The PDK used here is ASAP7 with modified .lib files: the timing, capacitance and power values were changed, while the .lef, .gds and wire RC files are unchanged. All results below are for the modified .lib, and differ from what the original PDK gives.

**src/rtl/pipelined_addsub.sv**
```systemverilog
// Pipelined ripple-carry adder/subtractor with a valid/ready stream interface.
// Define ADDSUB_SAT_EN to saturate the result to the signed range on overflow.
module pipelined_addsub #(
  parameter int unsigned WIDTH  = 16,
  parameter int unsigned STAGES = 4
) (
  input  logic             clk,
  input  logic             rst,
  input  logic             in_valid,
  output logic             in_ready,
  input  logic [WIDTH-1:0] a,
  input  logic [WIDTH-1:0] b,
  input  logic             cin,
  input  logic             sub,
  output logic             out_valid,
  input  logic             out_ready,
  output logic [WIDTH-1:0] sum,
  output logic             cout,
  output logic             ovf
);

  localparam int unsigned SW   = WIDTH / STAGES;
  localparam int unsigned LAST = STAGES - 1;

  logic              adv;
  logic [STAGES-1:0] v_q;
  logic [STAGES-1:0] c_q;
  logic              ovf_q;
  logic [WIDTH-1:0]  a_q   [STAGES];
  logic [WIDTH-1:0]  b_q   [STAGES];
  logic [WIDTH-1:0]  r_q   [STAGES];

  logic [STAGES-1:0] stg_v;
  logic [STAGES-1:0] stg_c;
  logic [WIDTH-1:0]  stg_a [STAGES];
  logic [WIDTH-1:0]  stg_b [STAGES];
  logic [WIDTH-1:0]  stg_r [STAGES];

  logic [STAGES-1:0] nx_c;
  logic [WIDTH-1:0]  nx_r  [STAGES];
  logic [SW:0]       part  [STAGES];
  logic              ovf_nx;
  logic [WIDTH-1:0]  fin_sum;

  // One global advance enable: every stage moves together or holds together.
  assign adv       = ~out_valid | out_ready;
  assign in_ready  = adv;
  assign out_valid = v_q[LAST];
  assign sum       = r_q[LAST];
  assign cout      = c_q[LAST];
  assign ovf       = ovf_q;

  // Stage inputs: stage 0 sees the port operands, later stages see the skew registers.
  always_comb begin
    stg_v    = '0;
    stg_c    = '0;
    for (int k = 0; k < STAGES; k++) begin
      stg_a[k] = '0;
      stg_b[k] = '0;
      stg_r[k] = '0;
    end
    stg_v[0] = in_valid;
    stg_a[0] = a;
    stg_b[0] = sub ? ~b : b;
    stg_c[0] = sub | cin;
    for (int k = 1; k < STAGES; k++) begin
      stg_v[k] = v_q[k-1];
      stg_c[k] = c_q[k-1];
      stg_a[k] = a_q[k-1];
      stg_b[k] = b_q[k-1];
      stg_r[k] = r_q[k-1];
    end
  end

  // Each stage ripples its own slice and merges it into the partial result.
  always_comb begin
    nx_c    = '0;
    ovf_nx  = 1'b0;
    fin_sum = '0;
    for (int k = 0; k < STAGES; k++) begin
      part[k] = (SW+1)'(stg_a[k][k*SW +: SW]) + (SW+1)'(stg_b[k][k*SW +: SW])
              + (SW+1)'(stg_c[k]);
      nx_c[k] = part[k][SW];
      nx_r[k] = stg_r[k];
      nx_r[k][k*SW +: SW] = part[k][SW-1:0];
    end
    ovf_nx  = (stg_a[LAST][WIDTH-1] == stg_b[LAST][WIDTH-1])
            & (nx_r[LAST][WIDTH-1] != stg_a[LAST][WIDTH-1]);
`ifdef ADDSUB_SAT_EN
    if (ovf_nx)
      fin_sum = stg_a[LAST][WIDTH-1] ? {1'b1, {(WIDTH-1){1'b0}}}
                                     : {1'b0, {(WIDTH-1){1'b1}}};
    else
      fin_sum = nx_r[LAST];
`else
    fin_sum = nx_r[LAST];
`endif
  end

  // Pipeline registers; the final stage zeroes data and flags for bubbles.
  always_ff @(posedge clk or posedge rst) begin
    if (rst) begin
      v_q   <= '0;
      c_q   <= '0;
      ovf_q <= 1'b0;
      for (int k = 0; k < STAGES; k++) begin
        a_q[k] <= '0;
        b_q[k] <= '0;
        r_q[k] <= '0;
      end
    end else if (adv) begin
      v_q   <= stg_v;
      ovf_q <= stg_v[LAST] & ovf_nx;
      for (int k = 0; k < STAGES; k++) begin
        a_q[k] <= stg_a[k];
        b_q[k] <= stg_b[k];
        if (k == int'(LAST)) begin
          r_q[k] <= stg_v[LAST] ? fin_sum : '0;
          c_q[k] <= stg_v[LAST] & nx_c[LAST];
        end else begin
          r_q[k] <= nx_r[k];
          c_q[k] <= nx_c[k];
        end
      end
    end
  end

endmodule

```
**config.mk**
```make
export PLATFORM = asap7
export DESIGN_NAME = pipelined_addsub
export DESIGN_NICKNAME = d
export VERILOG_FILES = /design/src/rtl/pipelined_addsub.sv
export SDC_FILE = /design/constraint.sdc
export NUM_CORES = 1
export LEC_CHECK = 0
export BUFFER_PORTS_ARGS = -buffer_cell BUFx3_ASAP7_75t_R
export CORE_MARGIN = 1
export CORE_UTILIZATION = 50
export CORNER = TC
export CTS_BUF_LIST = BUFx16f_ASAP7_75t_R
export DETAILED_ROUTE_END_ITERATION = 12
export PLACE_DENSITY = 0.83
export SLEW_MARGIN = 0
export SYNTH_ARGS = -nofsm -noshare
export SYNTH_HDL_FRONTEND = slang
export SYNTH_SLANG_ARGS = --single-unit
export TC_NLDM_LIB_FILES = /design/modified/asap7sc7p5t_AO_RVT_TT_nldm_211120.lib /design/modified/asap7sc7p5t_INVBUF_RVT_TT_nldm_220122.lib /design/modified/asap7sc7p5t_OA_RVT_TT_nldm_211120.lib /design/modified/asap7sc7p5t_SIMPLE_RVT_TT_nldm_211120.lib /design/modified/asap7sc7p5t_SEQ_RVT_TT_nldm_220123.lib
```
**constraint.sdc**
```tcl
# times in ps, capacitances in fF
create_clock -name clk -period 480 [get_ports clk]
set_input_delay 96 -clock clk [delete_from_list [all_inputs] [get_ports clk]]
set_output_delay 96 -clock clk [all_outputs]
set_load 0.5 [all_outputs]
```
**asap7_excerpts/config.mk**
```make
# Some lines of asap7/config.mk
# A value set with ?= is a default, which the design's own settings replace.
export DONT_USE_CELLS          = *x1p*_ASAP7* *xp*_ASAP7*
export DONT_USE_CELLS          += SDF* ICG*
export IO_PLACER_H             ?= M4
export IO_PLACER_V             ?= M5
export PLACE_DENSITY ?= 0.60
export MIN_ROUTING_LAYER       ?= M2
export MIN_CLK_ROUTING_LAYER   ?= M4
export MAX_ROUTING_LAYER       ?= M7
```
**asap7_excerpts/tech.lef**
```lef
# Some lines of asap7/lef/asap7_tech_1x_201209.lef
LAYER M1
  TYPE ROUTING ;
  DIRECTION VERTICAL ;
  PITCH 0.036 ;
  WIDTH 0.018 ;
END M1
LAYER M2
  TYPE ROUTING ;
  DIRECTION HORIZONTAL ;
  WIDTH 0.018 ;
  PITCH 0.045 0.036 ;
END M2
LAYER M3
  TYPE ROUTING ;
  DIRECTION VERTICAL ;
  PITCH 0.036 ;
  WIDTH 0.018 ;
END M3
LAYER M4
  TYPE ROUTING ;
  DIRECTION HORIZONTAL ;
  PITCH 0.048 ;
  WIDTH 0.024 ;
END M4
LAYER M5
  TYPE ROUTING ;
  DIRECTION VERTICAL ;
  PITCH 0.048 ;
  WIDTH 0.024 ;
END M5
LAYER M6
  TYPE ROUTING ;
  DIRECTION HORIZONTAL ;
  PITCH 0.064 ;
  WIDTH 0.032 ;
END M6
LAYER M7
  TYPE ROUTING ;
  DIRECTION VERTICAL ;
  PITCH 0.064 ;
  WIDTH 0.032 ;
  TYPE ROUTING ;
  DIRECTION VERTICAL ;
END M7
# Some lines of asap7/lef/asap7sc7p5t_28_R_1x_220121a.lef
SITE asap7sc7p5t
  CLASS CORE ;
  SIZE 0.054 BY 0.270 ;
END asap7sc7p5t
```
**asap7_excerpts/setRC.tcl**
```tcl
# Some lines of asap7/setRC.tcl
# kohm/um and fF/um, for estimates until the routed wires are extracted.
set_layer_rc -layer M2 -resistance 4.62311E-02 -capacitance 1.84542E-01
set_layer_rc -layer M3 -resistance 3.63251E-02 -capacitance 1.53955E-01
set_layer_rc -layer M4 -resistance 2.03083E-02 -capacitance 1.89434E-01
set_layer_rc -layer M5 -resistance 1.93005E-02 -capacitance 1.71593E-01
set_layer_rc -layer M6 -resistance 1.18619E-02 -capacitance 1.76146E-01
set_layer_rc -layer M7 -resistance 1.25311E-02 -capacitance 1.47030E-01
set_wire_rc -signal -resistance 3.23151E-02 -capacitance 1.73323E-01
set_wire_rc -clock -resistance 5.13971E-02 -capacitance 1.44549E-01
```
**asap7_excerpts/modified/cells.lib**
```liberty
/* Modified .lib (not the original ASAP7 values) */
/* Excerpt of the modified library that the flow read. It holds, for a selection of cell families,
   the type with the most total area after synthesis (run 1). It also covers part of the worst setup
   path after layout (run 1). Delay tables are given for some arcs of that path, cut to the rows and
   columns near its slews and loads. Of an arc's conditions, only those that set its delay on the
   path are kept. Further tables are examples, with their first few index points only. All files
   have the units and conditions of the first. Everything else is left out. */
/* /design/modified/asap7sc7p5t_AO_RVT_TT_nldm_211120.lib (modified) */
library (asap7sc7p5t_AO_RVT_TT_nldm_211120) {
  delay_model : table_lookup;
  capacitive_load_unit (1,ff);
  leakage_power_unit : "1pW";
  time_unit : "1ps";
  voltage_unit : "1V";
  nom_voltage : 0.7;
  lu_table_template (delay_template_7x7_x1) {
    variable_1 : input_net_transition;
    variable_2 : total_output_net_capacitance;
  }
  power_lut_template (power_template_7x7_x1) {
    variable_1 : input_transition_time;
    variable_2 : total_output_net_capacitance;
  }
  cell (AO21x1_ASAP7_75t_R) {
    area : 0.08748;
    pin (Y) {
      direction : output;
      function : "(A1 * A2) + (B)";
      timing () {
        related_pin : "B";
        timing_sense : positive_unate;
        timing_type : combinational;
        when : "(!A1 * A2)";
        cell_fall (delay_template_7x7_x1) {
          index_1 ("10, 20");
          index_2 ("0.72, 1.44, 2.88");
          values ( \
            "22.4996, 25.6121, 30.9809", \
            "25.1097, 28.2016, 33.5792" \
          );
        }
      }
    }
    pin (A1) {
      direction : input;
      capacitance : 0.43926;
    }
    pin (A2) {
      direction : input;
      capacitance : 0.450316;
    }
    pin (B) {
      direction : input;
      capacitance : 0.450882;
    }
  }
  cell (AOI21x1_ASAP7_75t_R) {
    area : 0.11664;
    leakage_power () {
      value : 129.498;
    }
    pin (Y) {
      direction : output;
      function : "(!A1 * !B) + (!A2 * !B)";
      internal_power () {
        related_pin : "B";
        when : "(!A1 * !A2)";
        rise_power (power_template_7x7_x1) {
          index_1 ("5, 10");
          index_2 ("0.36, 0.72");
          values ( \
            "0.380486, 0.386406", \
            "0.371868, 0.379232" \
          );
        }
      }
    }
    pin (A1) {
      direction : input;
      capacitance : 0.878891;
    }
    pin (A2) {
      direction : input;
      capacitance : 0.760998;
    }
    pin (B) {
      direction : input;
      capacitance : 0.896152;
    }
  }
}
/* /design/modified/asap7sc7p5t_INVBUF_RVT_TT_nldm_220122.lib (modified) */
library (asap7sc7p5t_INVBUF_RVT_TT_nldm_211120) {
  lu_table_template (delay_template_7x7_x1) {
    variable_1 : input_net_transition;
    variable_2 : total_output_net_capacitance;
  }
  cell (BUFx2_ASAP7_75t_R) {
    area : 0.0729;
    leakage_power () {
      value : 90.0412;
    }
    pin (Y) {
      direction : output;
      function : "A";
    }
    pin (A) {
      direction : input;
      capacitance : 0.427423;
    }
  }
  cell (BUFx3_ASAP7_75t_R) {
    area : 0.08748;
    pin (Y) {
      direction : output;
      function : "A";
      timing () {
        related_pin : "A";
        timing_sense : positive_unate;
        timing_type : combinational;
        cell_fall (delay_template_7x7_x1) {
          index_1 ("5, 10, 20");
          index_2 ("1.44, 2.88, 5.76");
          values ( \
            "15.3083, 17.3574, 20.8154", \
            "16.8663, 18.9211, 22.3777", \
            "20.2607, 22.2975, 25.735" \
          );
        }
      }
    }
    pin (A) {
      direction : input;
      capacitance : 0.503672;
    }
  }
  cell (BUFx6f_ASAP7_75t_R) {
    area : 0.1458;
    pin (Y) {
      direction : output;
      function : "A";
      timing () {
        related_pin : "A";
        timing_sense : positive_unate;
        timing_type : combinational;
        cell_fall (delay_template_7x7_x1) {
          index_1 ("5, 10, 20");
          index_2 ("46.08, 92.16, 184.32");
          values ( \
            "38.091, 61.3691, 107.85", \
            "39.7895, 63.083, 109.556", \
            "43.0172, 66.2658, 112.74" \
          );
        }
      }
    }
    pin (A) {
      direction : input;
      capacitance : 0.962296;
    }
  }
  cell (INVx1_ASAP7_75t_R) {
    area : 0.04374;
    leakage_power () {
      value : 32.7416;
    }
    pin (Y) {
      direction : output;
      function : "!A";
    }
    pin (A) {
      direction : input;
      capacitance : 0.669522;
    }
  }
  cell (INVx3_ASAP7_75t_R) {
    area : 0.0729;
    pin (Y) {
      direction : output;
      function : "!A";
      timing () {
        related_pin : "A";
        timing_sense : negative_unate;
        timing_type : combinational;
        cell_fall (delay_template_7x7_x1) {
          index_1 ("10, 20");
          index_2 ("1.44, 2.88");
          values ( \
            "6.2377, 8.09526", \
            "8.13449, 10.6582" \
          );
        }
      }
    }
    pin (A) {
      direction : input;
      capacitance : 1.90821;
    }
  }
}
/* /design/modified/asap7sc7p5t_OA_RVT_TT_nldm_211120.lib (modified) */
library (asap7sc7p5t_OA_RVT_TT_nldm_211120) {
  lu_table_template (delay_template_7x7_x1) {
    variable_1 : input_net_transition;
    variable_2 : total_output_net_capacitance;
  }
  cell (OAI21x1_ASAP7_75t_R) {
    area : 0.11664;
    leakage_power () {
      value : 116.271;
    }
    pin (Y) {
      direction : output;
      function : "(!A1 * !A2) + (!B)";
      timing () {
        related_pin : "A1";
        timing_sense : negative_unate;
        timing_type : combinational;
        cell_rise (delay_template_7x7_x1) {
          index_1 ("5, 10, 20");
          index_2 ("0.72, 1.44, 2.88");
          values ( \
            "8.57523, 10.9406, 15.6349", \
            "9.83434, 12.2234, 16.9474", \
            "12.446, 14.9591, 19.6995" \
          );
        }
      }
    }
    pin (A1) {
      direction : input;
      capacitance : 0.812052;
    }
    pin (A2) {
      direction : input;
      capacitance : 0.695323;
    }
    pin (B) {
      direction : input;
      capacitance : 0.913004;
    }
  }
}
/* /design/modified/asap7sc7p5t_SIMPLE_RVT_TT_nldm_211120.lib (modified) */
library (asap7sc7p5t_SIMPLE_RVT_TT_nldm_211120) {
  lu_table_template (delay_template_7x7_x1) {
    variable_1 : input_net_transition;
    variable_2 : total_output_net_capacitance;
  }
  power_lut_template (power_template_7x7_x1) {
    variable_1 : input_transition_time;
    variable_2 : total_output_net_capacitance;
  }
  cell (AND2x2_ASAP7_75t_R) {
    area : 0.08748;
    leakage_power () {
      value : 155.777;
    }
    pin (Y) {
      direction : output;
      function : "(A * B)";
      timing () {
        related_pin : "A";
        timing_sense : positive_unate;
        timing_type : combinational;
        cell_fall (delay_template_7x7_x1) {
          index_1 ("160, 320");
          index_2 ("1.44, 2.88");
          values ( \
            "47.0606, 50.2567", \
            "63.298, 66.9556" \
          );
        }
      }
      internal_power () {
        related_pin : "B";
        rise_power (power_template_7x7_x1) {
          index_1 ("5, 10");
          index_2 ("1.44, 2.88, 5.76");
          values ( \
            "0.255642, 0.267215, 0.279066", \
            "0.250704, 0.26215, 0.274273" \
          );
        }
      }
    }
    pin (A) {
      direction : input;
      capacitance : 0.420494;
    }
    pin (B) {
      direction : input;
      capacitance : 0.4579;
    }
  }
  cell (FAx1_ASAP7_75t_R) {
    area : 0.20412;
    leakage_power () {
      value : 167.629;
    }
    pin (CON) {
      direction : output;
      function : "(!A * !B) + (!A * !CI) + (!B * !CI)";
      timing () {
        related_pin : "A";
        timing_sense : negative_unate;
        timing_type : combinational;
        cell_rise (delay_template_7x7_x1) {
          index_1 ("5, 10");
          index_2 ("0.72, 1.44, 2.88");
          values ( \
            "14.3777, 18.5953, 26.9845", \
            "15.5753, 19.8332, 28.2121" \
          );
        }
      }
    }
    pin (SN) {
      direction : output;
      function : "(A * B * !CI) + (A * !B * CI) + (!A * B * CI) + (!A * !B * !CI)";
    }
    pin (A) {
      direction : input;
      capacitance : 1.84523;
    }
    pin (B) {
      direction : input;
      capacitance : 2.01668;
    }
    pin (CI) {
      direction : input;
      capacitance : 1.5094;
    }
  }
  cell (NAND2x1_ASAP7_75t_R) {
    area : 0.08748;
    leakage_power () {
      value : 93.0602;
    }
    pin (Y) {
      direction : output;
      function : "(!A) + (!B)";
      timing () {
        related_pin : "A";
        timing_sense : negative_unate;
        timing_type : combinational;
        cell_rise (delay_template_7x7_x1) {
          index_1 ("5, 10");
          index_2 ("0.72, 1.44");
          values ( \
            "8.30168, 10.673", \
            "9.674, 12.1232" \
          );
        }
      }
    }
    pin (A) {
      direction : input;
      capacitance : 1.00008;
    }
    pin (B) {
      direction : input;
      capacitance : 1.00023;
    }
  }
  cell (NOR2x1_ASAP7_75t_R) {
    area : 0.08748;
    leakage_power () {
      value : 48.4171;
    }
    pin (Y) {
      direction : output;
      function : "(!A * !B)";
    }
    pin (A) {
      direction : input;
      capacitance : 0.730993;
    }
    pin (B) {
      direction : input;
      capacitance : 0.742541;
    }
  }
  cell (NOR2x2_ASAP7_75t_R) {
    area : 0.1458;
    pin (Y) {
      direction : output;
      function : "(!A * !B)";
      timing () {
        related_pin : "B";
        timing_sense : negative_unate;
        timing_type : combinational;
        cell_rise (delay_template_7x7_x1) {
          index_1 ("5, 10");
          index_2 ("1.44, 2.88");
          values ( \
            "7.42784, 10.0131", \
            "8.80295, 11.4573" \
          );
        }
      }
    }
    pin (A) {
      direction : input;
      capacitance : 1.40948;
    }
    pin (B) {
      direction : input;
      capacitance : 1.49711;
    }
  }
  cell (OR3x1_ASAP7_75t_R) {
    area : 0.08748;
    leakage_power () {
      value : 58.284;
    }
    pin (Y) {
      direction : output;
      function : "(A) + (B) + (C)";
      timing () {
        related_pin : "A";
        timing_sense : positive_unate;
        timing_type : combinational;
        cell_rise (delay_template_7x7_x1) {
          index_1 ("5, 10, 20");
          index_2 ("0.72, 1.44");
          values ( \
            "9.0472, 11.1282", \
            "10.1867, 12.2637", \
            "12.1417, 14.2238" \
          );
        }
      }
    }
    pin (A) {
      direction : input;
      capacitance : 0.550103;
    }
    pin (B) {
      direction : input;
      capacitance : 0.514348;
    }
    pin (C) {
      direction : input;
      capacitance : 0.514614;
    }
  }
  cell (TIEHIx1_ASAP7_75t_R) {
    area : 0.04374;
    leakage_power () {
      value : 0.850528;
    }
    pin (H) {
      direction : output;
      function : "1";
    }
  }
  cell (XOR2x2_ASAP7_75t_R) {
    area : 0.16038;
    leakage_power () {
      value : 189.043;
    }
    pin (Y) {
      direction : output;
      function : "(A * !B) + (!A * B)";
      timing () {
        related_pin : "A";
        timing_sense : positive_unate;
        timing_type : combinational;
        when : "!B";
        cell_rise (delay_template_7x7_x1) {
          index_1 ("5, 10");
          index_2 ("1.44, 2.88, 5.76");
          values ( \
            "14.5583, 17.0273, 21.2588", \
            "15.3207, 17.788, 22.0195" \
          );
        }
      }
    }
    pin (A) {
      direction : input;
      capacitance : 0.819545;
    }
    pin (B) {
      direction : input;
      capacitance : 0.865108;
    }
  }
}
/* /design/modified/asap7sc7p5t_SEQ_RVT_TT_nldm_220123.lib (modified) */
library (asap7sc7p5t_SEQ_RVT_TT_nldm_220123) {
  lu_table_template (delay_template_7x7) {
    variable_1 : input_net_transition;
    variable_2 : total_output_net_capacitance;
  }
  power_lut_template (passive_power_template_7x1) {
    variable_1 : input_transition_time;
  }
  cell (DFFASRHQNx1_ASAP7_75t_R) {
    area : 0.37908;
    leakage_power () {
      value : 167.362;
    }
    pin (QN) {
      direction : output;
      function : "IQN";
      timing () {
        related_pin : "CLK";
        timing_sense : non_unate;
        timing_type : rising_edge;
        cell_rise (delay_template_7x7) {
          index_1 ("5, 10");
          index_2 ("0.72, 1.44, 2.88");
          values ( \
            "37.4388, 41.225, 47.4512", \
            "38.6978, 42.4828, 48.7132" \
          );
        }
      }
    }
    pin (CLK) {
      direction : input;
      capacitance : 0.513818;
      internal_power () {
        when : "(!D * !RESETN * !SETN * !QN)";
        rise_power (passive_power_template_7x1) {
          index_1 ("5, 10, 20");
          values ( \
            "0.277695, 0.274672, 0.269597" \
          );
        }
      }
    }
    pin (D) {
      direction : input;
      capacitance : 0.623464;
    }
    pin (RESETN) {
      direction : input;
      capacitance : 0.821167;
    }
    pin (SETN) {
      direction : input;
      capacitance : 1.19819;
    }
    ff (IQN,IQNN) {
      clear : "!SETN";
      clocked_on : "CLK";
      next_state : "!D";
      preset : "!RESETN";
    }
  }
}
```
The following results are with the modified .lib, not the original.
The excerpt's cells in the synthesized netlist (run 1) --
Cells by type:
- DFFASRHQNx1 | number 97, area 36.771 sq um
- AOI21x1 | number 36, area 4.199 sq um
- AND2x2 | number 42, area 3.674 sq um
- AO21x1 | number 34, area 2.974 sq um
- NOR2x1 | number 30, area 2.624 sq um
- XOR2x2 | number 15, area 2.406 sq um
- FAx1 | number 11, area 2.245 sq um
- INVx1 | number 39, area 1.706 sq um
- OAI21x1 | number 14, area 1.633 sq um
- BUFx2 | number 22, area 1.604 sq um
- OR3x1 | number 16, area 1.400 sq um
- NAND2x1 | number 14, area 1.225 sq um
- BUFx3 | number 9, area 0.787 sq um
- BUFx6f | number 2, area 0.292 sq um
- NOR2x2 | number 1, area 0.146 sq um
- INVx3 | number 1, area 0.073 sq um
- TIEHIx1 | number 1, area 0.044 sq um
- types not in the excerpt (11) | number 39, area 5.132 sq um
- total | number 423, area 68.934 sq um

Cell delays on the worst setup path of the routed design (run 1) --
Extracted parasitics: loads include the wires, and delays are computed at the effective capacitance, not at the whole load.
Start of the path: path kind input to register, arrival at the input port 96.0 ps
Arcs:
- BUFx3 | timing arc A -> Y, edges fall -> fall, wire delay to the input 0.0 ps, input transition 0.1 ps, fanout 2, load 2.13 fF, arc delay 14.7 ps, arrival at the output 110.8 ps
- NOR2x2 | timing arc B -> Y, edges fall -> rise, wire delay to the input 0.2 ps, input transition 9.0 ps, fanout 2, load 2.50 fF, arc delay 10.4 ps, arrival at the output 121.3 ps
- INVx3 | timing arc A -> Y, edges rise -> fall, wire delay to the input 0.1 ps, input transition 16.0 ps, fanout 3, load 2.38 fF, arc delay 8.8 ps, arrival at the output 130.2 ps
- BUFx6f | timing arc A -> Y, edges fall -> fall, wire delay to the input 0.1 ps, input transition 9.4 ps, fanout 99, load 76.08 fF, arc delay 24.7 ps, arrival at the output 155.1 ps
- AND2x2 | timing arc A -> Y, edges fall -> fall, wire delay to the input 78.1 ps, input transition 253.6 ps, fanout 1, load 0.61 fF, arc delay 54.6 ps, arrival at the output 287.8 ps
- AO21x1 | timing arc B -> Y, edges fall -> fall, wire delay to the input 0.1 ps, input transition 12.8 ps, fanout 1, load 0.71 fF, arc delay 23.2 ps, arrival at the output 311.0 ps
At the end point: arrival 311.0 ps, required time 515.2 ps, slack 204.1 ps

The following results are with the modified .lib, not the original.
==> flow_summary.json, run 1 <==
{
  "max-cap-violations": 0,
  "wl_m2_um": 384,
  "synth.distinct_cells": 28,
  "cts_sinks": 97,
  "p_leak_uw": 0.0371,
  "place_inst": 632,
  "setup_viol": 0,
  "crit_path_start_kind": "primary input",
  "slowest_delay_ps": 55,
  "filler_cell_count": 653,
  "fp.coreArea_um2": 135,
  "finalPower_uw": 1230,
  "cts_tree": "built",
  "worst_pin_slew_ps": 280,
  "fin_crit_ps": 276,
  "worstPathArrival_ps": 311,
  "cts_root_buf": "BUFx16f",
  "crit_fanout": 99,
  "die_w_um": 13.7,
  "grt_overflow_total": 0,
  "synth.area.top_cells": "DFFASRHQNx1 53%, AOI21x1 6.1%, AND2x2 5.3%",
  "place_congestion": 0.518,
  "port_buffers": 57,
  "ir_worst_vdd_v": 0.00524,
  "drt_iter0_markers": 162,
  "synth.most_common_cell": "DFFASRHQNx1",
  "drive_above_1_share_pct": 29.4,
  "synthArstFlopShare_pct": 100,
  "setup_tns_ps": 0,
  "synth.avg_cell_area_um2": 0.163,
  "crit_start": "out_ready",
  "wl_m4_um": 79,
  "clock_skew_ps": 3.13,
  "seq_area_frac_synth_pct": 53.3,
  "synth_area_um2": 68.9,
  "cts_resized": 0,
  "worstPathRequired_ps": 515,
  "grt_usage_pct": 6.91,
  "drcViolationCount": 0,
  "cts_buffer_depth": 2,
  "reg2reg_from": "v_q[3]$_DFFE_PP0P_",
  "critPathCaptureType": "flip-flop",
  "clkTransAtPathRegs_ps": 11,
  "crit_chain": "BUFx3, NOR2x2, INVx3, BUFx6f, AND2x2, AO21x1",
  "synthCells": 423,
  "ys_ff_latch": 97,
  "slowest_stage": "AND2x2",
  "rsz0062_at_grt": "false",
  "hold_viol_final": 0,
  "finalMaxSlewViolations": 0,
  "critPathTopFamily": "simple AND/OR/NAND/NOR gates",
  "ctsHoldBuffers": 0,
  "num_rows": 43,
  "wire_per_inst_um": 1.54,
  "grt_pass1_wl_um": 1740,
  "syn_to_final_growth_pct": 18.4,
  "place_hpwl_um": 697,
  "grt_max_degree": 100,
  "ioPinCount": 58,
  "crit_type": "primary input to flip-flop",
  "min_path_type": "flip-flop to flip-flop",
  "stdcell_count": 647,
  "timing.final.crit_share_pct": 57.5,
  "drt-pass1-iter-count": 3,
  "synthFlopType": "DFFASRHQNx1",
  "cts_setup_buffers": 0,
  "dieArea_um2": 189,
  "vias_per_cell": 5.98,
  "slew_headroom_pct": 12.4,
  "hold_start": "nx_r[16]$_DFFE_PP0P_",
  "vias": 3868,
  "ant_nets": 0,
  "ys_warn_count": 1,
  "synth_top_area_cell": "DFFASRHQNx1",
  "h-tree-depth": 3,
  "initial_core_util_pct": 50.9,
  "place_area_um2": 78.3,
  "path_buf_inv": 3,
  "diodes": 0,
  "clock_latency_ps": 43,
  "synth_common_cells": "97 x DFFASRHQNx1, 42 x AND2x2, 39 x INVx1, 36 x AOI21x1, 34 x AO21x1",
  "status": "completed",
  "die_h_um": 13.7,
  "nets": 606,
  "numCtsBuffers": 9,
  "max_freq_ghz": 3.62,
  "route.m3.wl_um": 491,
  "grt_pass1_vias": 3805,
  "routed_wl_um": 998,
  "design_area_um2": 81.6,
  "power_density_nw_per_um2": 15100,
  "synth.top_cell.area_share_pct": 53.3
}
-- metal layers --
layer,global-route usage (%),vias to the layer above,part of all wire [%]
M7,0,-,0
M6,0,0,0
M5,3.15,0,4.3
M4,2.27,40,7.9
M3,13.3,202,49
M2,15.5,2149,38
M1,-,1477,-
-- cells in the final DEF, fill, tap and decap left out --
master / netlist / routed
NAND2x1: 14 / 14
OR4x1: 1 / 1
OR2x2: 1 / 1
AO31x2: 1 / 1
NAND3x1: 2 / 2
OAI22x1: 2 / 2
OAI21x1: 14 / 14
TIEHIx1: 1 / 97
INVx4: 0 / 2
NOR2x1: 30 / 30
MAJx2: 7 / 7
AO32x1: 1 / 1
OR3x1: 16 / 16
INVx3: 1 / 4
OA21x2: 9 / 9
NOR2x2: 1 / 1
INVx1: 39 / 38
XOR2x2: 15 / 15
BUFx16f: 0 / 9
XNOR2x2: 11 / 11
AND3x1: 3 / 3
AO21x1: 34 / 34
DFFASRHQNx1: 97 / 97
BUFx6f: 2 / 2
AOI21x1: 36 / 36
INVx2: 0 / 2
AND2x2: 42 / 42
FAx1: 11 / 11
BUFx3: 9 / 59
-- report_power, final --
group | leakage (µW) | internal, µW | switching (µW) | total (µW)
Clock | 0.00333 | 173 | 94.6 | 267
Sequential | 0.00999 | 397 | 74.7 | 472
Combinational | 0.0238 | 315 | 180 | 495
Total | 0.0371 | 884 | 349 | 1230
-- path summary, 6_finish.rpt --
path	end	slack [ps]	cells after the start
setup / recovery	b_q[53]$_DFFE_PP0P_	204	6
hold / removal	fin_sum[0]$_DFFE_PP0P_	40	1
setup reg to reg	b_q[53]$_DFFE_PP0P_	220	5
hold reg to reg	fin_sum[0]$_DFFE_PP0P_	40	1
max in group asynchronous	b_q[47]$_DFFE_PP0P_	261	3
min in group asynchronous	ovf$_DFFE_PP0P_	100	2
-- stage by stage --
stage	util [%]	hold slack (ps)	worst slack (ps)
finish	60.3	39.6	204
global route	60.3	41.0	205
CTS	60.3	40.4	214
detailed placement	57.8	40.6	172
global placement	57.8	40.6	175
floorplan	-	39.0	98.3
-- registers in the layout (all words and copies together), names as in the netlist --
| signal | count |
|---|---|
| a_q | 24 |
| b_q | 24 |
| c_q | 4 |
| fin_sum | 12 |
| nx_r | 12 |
| ovf | 1 |
| sum | 16 |
| v_q | 4 |
-- cell type report --
type | instances | area, µm² | area share (%)
clock buffer | 9 | 2.89 | 3.54
clock inverter | 6 | 0.437 | 0.536
inverter | 40 | 1.81 | 2.21
multi-input combinational | 251 | 27.5 | 33.7
sequential | 97 | 36.8 | 45.0
tap | 86 | 2.51 | 3.07
tie | 97 | 4.24 | 5.20
timing repair buffer | 61 | 5.45 | 6.68
-- logic make-up after synthesis --
kind of cell / synth area share (%)
compound gates: 15.0
flops: 53.3
simple gates: 14.3
fa+ha+maj: 4.59
xor+xnor: 6.05
buf+inv: 6.64
other cells: 0.0635
No activity file was read; power rests on OpenSTA's default activity.
==> run 2, diff against run 1 <==
PLACE_DENSITY = 0.86   (was 0.83)
clock period = 250 ps   (was 480 ps; I/O delays follow)
The following results are with the modified .lib, not the original.
==> flow_summary.json, run 2 (synthesis gave the netlist of run 1 again) <==
{
  "p_leak_uw": 0.0381,
  "syn_to_final_growth_pct": 20.1,
  "drt_iter0_markers": 119,
  "ctsHoldBuffers": 0,
  "ioPinCount": 58,
  "fin_hold_ws_ps": 31.4,
  "hold_viol_final": 0,
  "diodes": 0,
  "rsz0062_at_grt": "false",
  "clock_skew_ps": 3.57,
  "vias_per_cell": 5.95,
  "layout_common_cells": "97 x DFFASRHQNx1, 97 x TIEHIx1, 68 x BUFx3, 42 x AND2x2, 39 x INVx1",
  "dp_slack_ps": 12.3,
  "drive_above_1_share_pct": 30.7,
  "final.setup.worst_slack_ps": 23.9,
  "clock_latency_ps": 42,
  "min_path_type": "primary input to flip-flop",
  "setup_viol": 0,
  "nets": 618,
  "die_w_um": 13.7,
  "finalPower_uw": 2370,
  "finalMaxSlewViolations": 0,
  "drt-pass1-iter-count": 3,
  "ff2ff_path_depth": 8,
  "cts_resized": 0,
  "slowest_delay_ps": 48,
  "max-cap-violations": 0,
  "cts_buffer_depth": 2,
  "cts_root_buf": "BUFx16f",
  "wire_per_inst_um": 1.54,
  "place_congestion": 0.540,
  "worstPathArrival_ps": 176,
  "status": "completed",
  "min_to": "a_q[59]$_DFFE_PP0P_",
  "hold_depth": 2,
  "numCtsBuffers": 9,
  "hold_start": "a[11]",
  "seqPwrFrac_pct": 37.9,
  "crit_chain": "NOR2x2, INVx3, BUFx3",
  "initial_core_util_pct": 50.9,
  "clkTransAtPathRegs_ps": 11,
  "power_density_nw_per_um2": 28700,
  "grt_pass1_wl_um": 1800,
  "timing.final.crit_share_pct": 90.4,
  "top_layer_used": "M5",
  "route.m3.wl_um": 504,
  "fp.coreArea_um2": 135,
  "cts_sinks": 97,
  "slowest_stage": "DFFASRHQNx1",
  "num_rows": 43,
  "swShare_pct": 28.0,
  "crit_type": "flip-flop to output port",
  "grt_usage_pct": 7.07,
  "routed_wl_um": 1010,
  "setup_tns_ps": 0,
  "r2r_setup_slack_ps": 39,
  "crit_path_start_kind": "flip-flop",
  "max_freq_ghz": 4.42,
  "r2r-end": "nx_r[23]$_DFFE_PP0P_",
  "filler_cell_count": 637,
  "cts_tree": "built",
  "crit_fanout": 32,
  "fin_crit_ps": 226,
  "place_inst": 644,
  "wl_m4_um": 72,
  "grt_pass1_vias": 3932,
  "ant_nets": 0,
  "vias": 3924,
  "worst_pin_slew_ps": 115,
  "place_hpwl_um": 752,
  "port_buffers": 57,
  "h-tree-depth": 3,
  "worstPathRequired_ps": 200,
  "stdcell_count": 659,
  "cts_setup_buffers": 0,
  "grt_max_degree": 58,
  "die_h_um": 13.7,
  "dieArea_um2": 189,
  "switchingPower_uw": 664,
  "drcViolationCount": 0,
  "p_int_uw": 1710,
  "slew_headroom_pct": 64.1,
  "grt_overflow_total": 0,
  "clockPowerShare_pct": 21.1,
  "critPathCaptureType": "output port",
  "reg2reg_from": "a_q[52]$_DFFE_PP0P_",
  "p_comb_share_pct": 41.0,
  "ir_worst_vdd_v": 0.0109,
  "wl_m2_um": 400
}
run 2: cell count changes in the layout (fill, tap and decap cells not counted), sizes merged:
cell	previous run	this run
BUF	70	82
run 2: worst max-delay path: cells and delay by family, from the launching register on:
| kind | cells | cell delay [ps] |
|---|---|---|
| flops | 1 | 48 |
| simple gates | 1 | 16 |
| buf+inv | 2 | 65 |
run 2: power by group through the flow:
| stage | Sequential (µW) | Combinational [µW] | Clock (µW) |
|---|---|---|---|
| detailed placement | 908 | 976 | 0 |
| global placement | 902 | 964 | 0 |
| floorplan | 883 | 881 | 0 |
| global route | 914 | 1020 | 517 |
| CTS | 901 | 978 | 503 |
| finish | 898 | 973 | 501 |
run 2: final cells by class:
cell class	count	area (µm²)	share of cell area [%]
Clock buffer	9	2.89	3.49
Tap cell	86	2.51	3.03
Sequential cell	97	36.8	44.4
Inverter	40	1.81	2.18
Timing Repair Buffer	73	6.68	8.07
Multi-Input combinational cell	251	27.5	33.3
Clock inverter	6	0.335	0.405
Tie cell	97	4.24	5.13
run 2: worst max-delay path by stage:
stage | from | endpoint | slack, ps | cells past startpoint
6_report | v_q[3]$_DFFE_PP0P_ | in_ready | 24 | 3
5_1_grt | v_q[3]$_DFFE_PP0P_ | in_ready | 18 | 3
4_1_cts | v_q[3]$_DFFE_PP0P_ | in_ready | 22 | 3
3_5_place_dp | sub | nx_r[35]$_DFFE_PP0P_ | 12 | 7
3_3_place_gp | sub | nx_r[35]$_DFFE_PP0P_ | 19 | 7
2_1_floorplan | sub | nx_r[35]$_DFFE_PP0P_ | 2 | 8
run 2: through the flow:
stage	instance area (µm²)	utilization (%)
floorplan	73.2	-
global placement	79.5	58.7
detailed placement	79.5	58.7
CTS	82.8	61.1
global route	82.8	61.1
finish	82.8	61.1
run 2: metal layers:
| metal | vias to the layer above | track usage, % |
|---|---|---|
| M2 | 2219 | 16.3 |
| M4 | 38 | 1.87 |
| M7 | - | 0 |
| M6 | 0 | 0 |
| M5 | 0 | 2.65 |
| M3 | 166 | 14.0 |
| M1 | 1501 | - |
==> run 3, diff against run 2 <==
ABC_AREA = 1   (was not set)
The following results are with the modified .lib, not the original.
==> flow_summary.json, run 3 <==
{
  "status": "completed",
  "synth_comb_area_leader": "compound AO/OA/AOI/OAI gates",
  "finalMaxSlewViolations": 0,
  "synth.top_cell.area_share_pct": 53.8,
  "clockPowerShare_pct": 23.2,
  "cts_setup_buffers": 0,
  "synthArstFlopShare_pct": 100,
  "ys_ff_latch": 97,
  "grt_usage_pct": 7.25,
  "cts_sinks": 97,
  "num_rows": 42,
  "synthFlopType": "DFFASRHQNx1",
  "swShare_pct": 30.6,
  "layout_common_cells": "97 x DFFASRHQNx1, 97 x TIEHIx1, 62 x BUFx3, 55 x NOR2x1",
  "synth_area_um2": 68.3,
  "p_leak_uw": 0.0358,
  "die_w_um": 13.7,
  "crit_fanout": 19,
  "r2r-end": "sum[4]$_DFFE_PP0P_",
  "clkTransAtPathRegs_ps": 12,
  "rsz0062_at_grt": "false",
  "die_h_um": 13.7,
  "drt_iter0_markers": 125,
  "crit_start": "v_q[3]$_DFFE_PP0P_",
  "crit_type": "flip-flop to output port",
  "vias_per_cell": 6.03,
  "ff2ff_path_depth": 5,
  "cts_tree": "built",
  "synth_xor_area_share_pct": 5.16,
  "ant_nets": 0,
  "synth_top_area_cell": "DFFASRHQNx1",
  "reg2reg_from": "v_q[3]$_DFFE_PP0P_",
  "h-tree-depth": 3,
  "routed_wl_um": 1040,
  "syn_to_final_growth_pct": 20.6,
  "min_path_type": "primary input to asynchronous set/reset pin",
  "max-cap-violations": 0,
  "ctsHoldBuffers": 0,
  "initial_core_util_pct": 51.9,
  "fp.coreArea_um2": 132,
  "fin_crit_ps": 219,
  "synth.area.top_cells": "DFFASRHQNx1 54%, NOR2x1 7.0%, AO21x1 6.8%",
  "switchingPower_uw": 710,
  "grt_pass1_wl_um": 1810,
  "setup_tns_ps": 0,
  "ys_warn_count": 1,
  "worstPathArrival_ps": 169,
  "synth.distinct_cells": 23,
  "clock_skew_ps": 3.53,
  "place_hpwl_um": 800,
  "setup_viol": 0,
  "crit_path_start_kind": "flip-flop",
  "synthCells": 427,
  "port_buffers": 57,
  "ir_worst_vdd_v": 0.00871,
  "clock_latency_ps": 42,
  "seq_area_frac_synth_pct": 53.8,
  "synth-compound-area-share_pct": 16.9,
  "diodes": 0,
  "vias": 4004,
  "synth.avg_cell_area_um2": 0.160,
  "p_int_uw": 1610,
  "grt_max_degree": 62,
  "hold_viol_final": 0,
  "numCtsBuffers": 9,
  "timing.final.crit_share_pct": 87.6,
  "cts_root_buf": "BUFx16f",
  "slew_headroom_pct": 67.4,
  "nets": 624,
  "layout.area.seq_um2": 36.8,
  "wire_per_inst_um": 1.57,
  "ioPinCount": 58,
  "power_density_nw_per_um2": 28200,
  "max_freq_ghz": 4.56,
  "dieArea_um2": 187,
  "critPathCaptureType": "output port",
  "grt_pass1_vias": 3846,
  "filler_cell_count": 627,
  "crit_end": "in_ready",
  "synth.most_common_cell": "DFFASRHQNx1",
  "final_util_pct": 62.6,
  "drive_above_1_share_pct": 21.6,
  "cts_resized": 0,
  "seqPwrFrac_pct": 37.9,
  "place_congestion": 0.539,
  "drcViolationCount": 0,
  "worstPathRequired_ps": 200,
  "r2r_setup_slack_ps": 42,
  "p_comb_share_pct": 38.9,
  "worst_pin_slew_ps": 104,
  "drt-pass1-iter-count": 4,
  "yosys.area_share.simple_pct": 13.1,
  "synth_fa_ha_area_share_pct": 3.48,
  "synth_common_cells": "97 x DFFASRHQNx1, 55 x NOR2x1, 54 x INVx1, 53 x AO21x1, 35 x OAI21x1",
  "cts_buffer_depth": 2,
  "multi_input_area_um2": 26.4,
  "grt_overflow_total": 0
}
-- run 3: final cells by class --
class                   count  area share (%)
inverters                  56            3.04
clock buffers               9            3.50
flip-flops and latches     97            44.6
well taps                  84            2.97
tie cells                  97            5.15
repair buffers             69            7.82
clock inverters             7           0.814
multi-input cells         245            32.1
-- run 3: cells by family (layout without fill, tap and decap cells) --
logic type | after synthesis | in the layout
xor gates and xnor gates | 22 | 22
adders and majority gates | 12 | 12
and+or+nand+nor | 102 | 102
buffers and inverters | 84 | 141
AOI/OAI and AO/OA | 109 | 109
other | 1 | 97
DFF | 97 | 97
-- run 3: worst min path at each step --
stage	to	slack [ps]	cells after the start
2_1_floorplan	sum[0]$_DFFE_PP0P_	38	1
3_3_place_gp	fin_sum[3]$_DFFE_PP0P_	39	1
3_5_place_dp	a_q[30]$_DFFE_PP0P_	39	1
4_1_cts	sum[6]$_DFFE_PP0P_	28	2
5_1_grt	a_q[56]$_DFFE_PP0P_	28	2
6_report	sum[6]$_DFFE_PP0P_	26	2
-- run 3: metal layers --
layer | up-vias | global-route usage [%] | wire, µm
M7 | - | 0 | 0
M3 | 240 | 13.8 | 524
M6 | 0 | 0 | 0
M2 | 2198 | 16.9 | 376
M1 | 1525 | - | -
M5 | 0 | 3.38 | 43
M4 | 41 | 1.71 | 97
-- run 3: worst max-delay path, stage by stage, from the launching register on --
cell	delay, ps
DFFASRHQNx1	45
NOR2x2	16
INVx2	37
BUFx3	28
-- run 3: metrics by stage --
stage / total power (µW) / cells / cell area [µm²] / setup WS (ps) / hold WS [ps]
after floorplan: 1660 / 523 / 72.6 / 3.52 / 37.8
after global placement: 1770 / 648 / 78.8 / 29.9 / 38.9
after detailed placement: 1790 / 648 / 78.8 / 22.6 / 39.4
after CTS: 2330 / 664 / 82.4 / 27.5 / 27.8
after global routing: 2400 / 664 / 82.4 / 24.5 / 27.9
final: 2320 / 664 / 82.4 / 30.9 / 26.0
-- run 3: power by group through the flow --
stage | combinational [µW] | sequential, µW | clock [µW]
floorplan | 795 | 869 | 0
global placement | 889 | 884 | 0
detailed placement | 905 | 890 | 0
CTS | 909 | 881 | 541
global route | 952 | 892 | 555
finish | 903 | 880 | 538
